File: src/rtl/serdes_pkg.sv
// Shared constants, FSM type and frame-length helper for the SerDes TX serializer.
// Define SERDES_PARITY_EN to append an even-parity bit to every frame.
package serdes_pkg;

  localparam int unsigned DefaultDataW = 10;

  typedef enum logic [0:0] {
    StIdle,
    StShift
  } piso_state_t;

  function automatic int unsigned frame_w(input int unsigned data_w);
`ifdef SERDES_PARITY_EN
    return data_w + 1;
`else
    return data_w;
`endif
  endfunction

endpackage

File: src/rtl/serdes_hold_buf.sv
// One-word skid buffer in front of the serializer's shifter.
// A write and a read on the same edge leave the buffer full with the new word.
module serdes_hold_buf
  import serdes_pkg::*;
#(
  parameter int unsigned DATA_W = DefaultDataW
) (
  input  logic              clk,
  input  logic              rst_n,
  input  logic              wr_en,
  input  logic [DATA_W-1:0] wr_data,
  input  logic              rd_en,
  output logic [DATA_W-1:0] rd_data,
  output logic              full
);

  logic              full_q, full_d;
  logic [DATA_W-1:0] data_q;

  always_comb begin
    full_d = full_q;
    if (wr_en) begin
      full_d = 1'b1;
    end else if (rd_en) begin
      full_d = 1'b0;
    end
  end

  always_ff @(posedge clk or negedge rst_n) begin
    if (!rst_n) begin
      full_q <= 1'b0;
      data_q <= '0;
    end else begin
      full_q <= full_d;
      if (wr_en) begin
        data_q <= wr_data;
      end
    end
  end

  assign rd_data = data_q;
  assign full    = full_q;

endmodule

File: src/rtl/piso_serializer.sv
// Parallel-in/serial-out serializer with valid/ready input and one-word hold buffer.
// Define SERDES_PARITY_EN to append even parity (^word) as the last bit of each frame.
module piso_serializer
  import serdes_pkg::*;
#(
  parameter int unsigned DATA_W    = DefaultDataW,
  parameter bit          LSB_FIRST = 1'b0
) (
  input  logic              clk,
  input  logic              rst_n,
  input  logic [DATA_W-1:0] par_in,
  input  logic              par_valid,
  output logic              par_ready,
  output logic              ser_out,
  output logic              ser_valid,
  output logic              frame_start
);

  localparam int unsigned     FrameW  = frame_w(DATA_W);
  localparam int unsigned     CntW    = $clog2(FrameW);
  localparam logic [CntW-1:0] LastCnt = CntW'(FrameW - 1);

  piso_state_t       state_q;
  logic [CntW-1:0]   bit_cnt_q;
  logic [FrameW-1:0] shift_q;
  logic [FrameW-1:0] frame;
  logic              ser_out_q, ser_valid_q, frame_start_q;

  logic              hold_full, hold_wr, hold_rd;
  logic [DATA_W-1:0] hold_data, load_word, ordered;
  logic              accept, load_slot, do_load, bypass;

  assign par_ready = !hold_full;
  assign accept    = par_valid && par_ready;
  assign load_slot = (state_q == StIdle) || (bit_cnt_q == LastCnt);
  assign do_load   = load_slot && (hold_full || accept);
  // An accepted word skips the buffer only when it goes straight into the shifter.
  assign bypass    = do_load && !hold_full;
  assign hold_wr   = accept && !bypass;
  assign hold_rd   = do_load && hold_full;
  assign load_word = hold_full ? hold_data : par_in;

  serdes_hold_buf #(
    .DATA_W (DATA_W)
  ) u_hold_buf (
    .clk     (clk),
    .rst_n   (rst_n),
    .wr_en   (hold_wr),
    .wr_data (par_in),
    .rd_en   (hold_rd),
    .rd_data (hold_data),
    .full    (hold_full)
  );

  // Frame is laid out in emission order: bit 0 leaves first.
  always_comb begin
    ordered = '0;
    for (int i = 0; i < DATA_W; i++) begin
      ordered[i] = LSB_FIRST ? load_word[i] : load_word[DATA_W-1-i];
    end
`ifdef SERDES_PARITY_EN
    frame = {^load_word, ordered};
`else
    frame = ordered;
`endif
  end

  always_ff @(posedge clk or negedge rst_n) begin
    if (!rst_n) begin
      state_q       <= StIdle;
      bit_cnt_q     <= '0;
      shift_q       <= '0;
      ser_out_q     <= 1'b0;
      ser_valid_q   <= 1'b0;
      frame_start_q <= 1'b0;
    end else if (do_load) begin
      state_q       <= StShift;
      bit_cnt_q     <= '0;
      ser_out_q     <= frame[0];
      shift_q       <= frame >> 1;
      ser_valid_q   <= 1'b1;
      frame_start_q <= 1'b1;
    end else begin
      frame_start_q <= 1'b0;
      case (state_q)
        StShift: begin
          if (bit_cnt_q == LastCnt) begin
            state_q     <= StIdle;
            bit_cnt_q   <= '0;
            ser_out_q   <= 1'b0;
            ser_valid_q <= 1'b0;
          end else begin
            bit_cnt_q <= bit_cnt_q + 1'b1;
            ser_out_q <= shift_q[0];
            shift_q   <= shift_q >> 1;
          end
        end
        default: begin
          ser_out_q   <= 1'b0;
          ser_valid_q <= 1'b0;
        end
      endcase
    end
  end

  assign ser_out     = ser_out_q;
  assign ser_valid   = ser_valid_q;
  assign frame_start = frame_start_q;

endmodule

File: config.mk
export PLATFORM = asap7
export DESIGN_NAME = piso_serializer
export DESIGN_NICKNAME = d
export VERILOG_FILES = /design/src/rtl/serdes_pkg.sv /design/src/rtl/serdes_hold_buf.sv /design/src/rtl/piso_serializer.sv
export SDC_FILE = /design/constraint.sdc
export NUM_CORES = 1
export LEC_CHECK = 0
export ABC_AREA = 1
export BUFFER_PORTS_ARGS = -buffer_cell BUFx4_ASAP7_75t_R
export CAP_MARGIN = 40
export CORE_MARGIN = 1.2
export CORE_UTILIZATION = 56
export CORNER = BC
export CTS_CLUSTER_SIZE = 24
export DETAILED_ROUTE_END_ITERATION = 8
export GPL_TIMING_DRIVEN = 0
export PLACE_DENSITY = 0.78
export SYNTH_ARGS = -nofsm -noshare
export SYNTH_HDL_FRONTEND = slang
export SYNTH_SLANG_ARGS = --single-unit
File: constraint.sdc
# times in ps, capacitances in fF
create_clock -name clk -period 184 [get_ports clk]
set_input_delay 18.4 -clock clk [delete_from_list [all_inputs] [get_ports clk]]
set_output_delay 18.4 -clock clk [all_outputs]
set_load 2 [all_outputs]
After elaboration in Yosys (flattened, before gate mapping)
Cells that the tools add are included.

operators by class
  equal/unequal tests = 3
  bitwise gates (word level) = 1
  multiplexer cells = 19
  reduce and logical (&&, ||, !) cells = 12
  add/sub/neg operators = 1

operators with widths
  operator                                               number
  2-to-1 mux 10 bit                                      4
  2-to-1 mux 1 bit                                       12
  2-to-1 mux 4 bit                                       3
  logical AND 1 bit                                      5
  adder 4 x 1 -> 4 bit, second input constant            1
  == test 4 bit, second input constant                   1
  nonzero test 2 bit                                     2
  inequality test 3 x 1 -> 1 bit, second input constant  1
  zero test 1 bit                                        2
  logical OR 1 bit                                       2
  inequality test 2 bit, second input constant           1
  AND reduction 2 bit                                    1
  NOT 1 bit                                              1

word-level totals
  output and inout port bits = 4
  word-level logic and storage cells = 44
  register bits after elaboration = 29
  bits of input ports = 13

Logic depth before layout (Yosys ltp)
  depth in word-level cells = 8
  gate-level depth with buffers = 7

Cells and area by module
From an unflattened synthesis, not the netlist that was laid out.

unflattened totals
  cells, all modules = 171
  area total of the unflattened synthesis = 23.532 um2

modules (own cells, without submodules)
  module           area each (um2)  cells each  times used  seq. area each (um2)
  piso_serializer  16.402           124         1           6.444
  serdes_hold_buf  7.130            47          1           4.170

Least setup slack after synthesis
OpenSTA, ideal clock, no wires.

  path type = flip-flop to flip-flop
  from = register u_hold_buf.full_q, in the netlist u_hold_buf.full
  to = register bit_cnt_q[3]
  setup slack = 16.9 ps
  arrival time = 152.3 ps
  path buffers = 0
  stages on the path, launching flop included = 8
  cell sequence = DFFASRHQNx1 -> INVx1 -> NOR2x2 -> NAND2x1 -> NAND2x1 -> NOR2x1 -> NOR2x1 -> NOR2x1

between the ends
  longest elaborated chain between the ends = 5
  elaborated cells between the ends (all ways) = 6

RTL lines
  what                                                           line                   text
  start, declared                                                serdes_hold_buf.sv:17  logic full_q, full_d;
  start signal, assigned                                         serdes_hold_buf.sv:34  full_q <= full_d;
  zero test 1 bit                                                piso_serializer.sv:33  assign par_ready = !hold_full;
  logical AND 1 bit                                              piso_serializer.sv:34  assign accept = par_valid && par_ready;
  logical OR 1 bit *                                             piso_serializer.sv:36  assign do_load = load_slot && (hold_full || accept);
  logical AND 1 bit *                                            piso_serializer.sv:36
  2-to-1 mux 4 bit / nonzero test 2 bit (equally long branches)  --
  end signal, assigned                                           piso_serializer.sv:93  bit_cnt_q <= bit_cnt_q + 1'b1;
  end, declared                                                  piso_serializer.sv:24  logic [CntW-1:0] bit_cnt_q;

Every way passes the cells marked *; elsewhere a longest branch is shown, timed or not.
A chain may end at the register's enable or synchronous reset.

Final worst setup path
  from = register bit_cnt_q[3]
  to = register shift_q[7]

between the ends
  longest elaborated chain between the ends = 5
  elaborated cells between the ends (all ways) = 7

RTL lines
  what                                                                          line                                          text
  == test 4 bit *                                                               piso_serializer.sv:35, piso_serializer.sv:87
  logical OR 1 bit                                                              piso_serializer.sv:35                         assign load_slot = (state_q == StIdle) || (bit_cnt_q == LastCnt);
  logical AND 1 bit                                                             piso_serializer.sv:36
  inequality test 2 bit (no line) / nonzero test 2 bit (equally long branches)  --
  AND reduction 2 bit (no line)                                                 --
  end signal, assigned                                                          piso_serializer.sv:80                         shift_q <= frame >> 1;
  end signal, assigned                                                          piso_serializer.sv:95                         shift_q <= shift_q >> 1;
  end, declared                                                                 piso_serializer.sv:25                         logic [FrameW-1:0] shift_q;

Marks and branches as above.

==> results_dict.tcl <==
set metrics [dict create \
    p_comb_share_pct 50.9 \
    wl_per_cell_um 1.44 \
    synth_fa_ha_area_share_pct 0 \
    ys_warn_count 1 \
    critPathKind "reg -> reg" \
    synth_top_cells_by_count "INVx1 (40), DFFASRHQNx1 (28), NOR2x1 (24)" \
    power.internal_uw 621 \
    critPathArrivalTime_ps 203 \
    grt_pass1_wl_um 722 \
    worst_pin_slew_ps 100 \
    grt_use_m3_pct 15.7 \
    synth_area_leaders "DFFASRHQNx1 (45%), OAI21x1 (11%), NOR2x1 (9.0%)" \
    die_w_um 8.85 \
    yosysSeqAreaShare_pct 45.5 \
    clk_pin_slew_ps 34 \
    p_sw_uw 464 \
    ys_seq_elements 28 \
    synth_comb_area_leader "compound AO/OA/AOI/OAI gates" \
    path_max_fanout 10 \
    drt_iter0_markers 9 \
    peakVddDrop_mv 9.68 \
    track_usage_pct 7.18 \
    cts_tree "done" \
    core-area_sq_um 39.6 \
    max-cap-violations 0 \
    fmax_mhz 5620 \
    max_slew_margin_pct 68.7 \
    num_antenna_cells 0 \
    rows 23 \
    post-synth-top-count-cell "INVx1" \
    p_leak_uw 0.0132 \
    cp-end-kind "register" \
    syn_avg_cell_area_sq_um 0.131 \
    grt-ovfl-total 0 \
    cts-buffers-inserted 3 \
    clock_path_buffers 2 \
    synthXorXnorAreaFrac_pct 0 \
    drv_slew 0 \
    regToRegStartpoint "bit_cnt_q[3]$_DFFE_PN0P_" \
    finalClockSkew_ps 3.61 \
    clock_latency_ps 38 \
    clock_sinks 28 \
    clockPowerShare_pct 10.7 \
    fin_crit_ps 178 \
    worstSetupStartpoint "bit_cnt_q[3]$_DFFE_PN0P_" \
    grt_max_degree 29 \
    area_growth_pct 24.0 \
    synthSimpleGateAreaFrac_pct 21.3 \
    m2_usage_pct 15.1 \
    setup_ws_ps 6.18 \
    multi_input_area_sq_um 10.4 \
    die_h_um 8.85 \
    hold_violations 0 \
    critPathLaunchType "register" \
    initial_core_util_pct 59.0 \
    die_area_sq_um 78.4 \
    ctsRootBufferMaster "BUFx2" \
    synthCells 178 \
    finalCritPeriodShare_pct 96.6 \
    yosysTopAreaCell "DFFASRHQNx1" \
    holdWs_ps 1.55 \
    rsz0062_at_grt "yes" \
    busiest_layer "M3" \
    critPathRequiredTime_ps 209 \
    place_congestion 0.490 \
    drcViolationCount 0 \
    vias_per_cell 5.78 \
    powerDensity_mw_per_mm2 37500 \
    setup_viol 0 \
    dr.pass1.iters 2 \
    synth_compound_area_share_pct 23.3 \
    ys_types 19 \
    grt_pass1_vias 1613 \
    min_from "par_valid" \
    synth_top_area_share_pct 45.5 \
    m4_usage_pct 1.48 \
    synth_ff_type "DFFASRHQNx1" \
    hold_path.class "in -> reg" \
    fill_cells 216 \
    ant_nets 0 \
    ys_async_sr_fraction_pct 100 \
    post_cts_resize_count 0 \
    num_vias 1647 \
    drive_above_1_share_pct 19.7 \
    final-seq-area_sq_um 10.6 \
    totalWireLength_um 411 \
    io_pins 17 \
    nets 253 \
    pre_cts_slack_ps 8.74 \
    portBuffers 16 \
    h-tree-depth 1 \
    synthesis.area_sq_um 23.3 \
    outcome "completed" \
    hpwl_um 301 \
    swShare_pct 42.7 \
    p_seq_share_pct 38.4 \
]
[sequential cells by signal, indices dropped and copies added (netlist names)]
| signal | cells |
|---|---|
| u_hold_buf.rd_data | 10 |
| shift_q | 9 |
| bit_cnt_q | 4 |
| frame_start | 1 |
| ser_out | 1 |
| ser_valid | 1 |
| state_q | 1 |
| u_hold_buf.full | 1 |
[path summary, 6_finish.rpt]
path,endpoint,slack (ps),cells after the start
min in group asynchronous,bit_cnt_q[1]$_DFFE_PN0P_,14,3
worst min register to register,shift_q[8]$_DFFE_PN0P_,41,1
max in group asynchronous,ser_valid$_DFFE_PN0P_,143,3
worst max register to register,shift_q[7]$_DFFE_PN0P_,6,7
worst max-delay path,shift_q[7]$_DFFE_PN0P_,6,7
worst min-delay path,state_q$_DFF_PN0_,2,3
[through the flow]
step           power [uW]  TNS, ps  std cells  cell area, sq um  utilization, %
2_1_floorplan         871        0        205              24.5               -
3_5_place_dp          961        0        267              27.5            69.5
3_3_place_gp          944        0        267              27.5            69.5
5_1_grt              1130  -0.0799        285              28.9            73.1
6_report             1090        0        285              28.9            73.1
4_1_cts              1080        0        283              28.8            72.7
[final cells by class]
class,count,area share [%]
tie,28,4.23
inverter,41,6.25
clock buffer,4,1.36
tap,46,4.64
timing repair buffer,30,9.27
multi-input combinational,103,35.9
buffer,5,1.61
sequential,28,36.7
[cells by family after synthesis]
kind of cell / Yosys count
AND/OR/NAND/NOR: 54
AO/OA/AOI/OAI: 49
buffers and inverters: 46
flip-flops: 28
other: 1
[power groups by stage]
stage | sequential, uW | clock [uW] | combinational [uW]
after floorplan | 418 | 0 | 452
after global placement | 422 | 0 | 522
after detailed placement | 425 | 0 | 535
after CTS | 418 | 118 | 542
after global routing | 423 | 124 | 585
final | 416 | 116 | 553
[timing repair]
action	CTS	global route
setup buffers	0	2
setup endpoints to repair	0	15
endpoints found under the hold margin	38	0
hold buffers	12	0
[routing by layer]
| metal | up-vias | wire [um] |
|---|---|---|
| M1 | 633 | - |
| M2 | 924 | 142 |
| M3 | 74 | 219 |
| M4 | 16 | 32 |
| M5 | 0 | 17 |
| M6 | 0 | 0 |
| M7 | - | 0 |
[cell usage in the layout, fill, tap and decap left out]
cell type,synthesis,layout
BUFx6f,1,1
OAI21x1,22,22
AND2x2,2,2
BUFx2,2,17
TIEHIx1,1,28
AO21x1,11,11
NOR2x2,1,1
NAND2x2,2,2
BUFx3,2,4
INVx2,1,1
DFFASRHQNx1,28,28
NAND2x1,23,23
AOI21x1,12,12
NOR2x1,24,24
OA21x2,2,2
BUFx8,0,1
AND3x1,1,1
BUFx4,0,16
NOR3x1,1,1
INVx1,40,40
OAI22x1,2,2
[worst max-delay path, cell delays in order (launching register included)]
cell         delay (ps)
DFFASRHQNx1          50
INVx1                16
NAND2x1              14
OAI21x1              24
BUFx6f               26
NOR2x1               12
AOI21x1               8
NAND2x1               9
No activity file was read; power rests on OpenSTA's default activity.
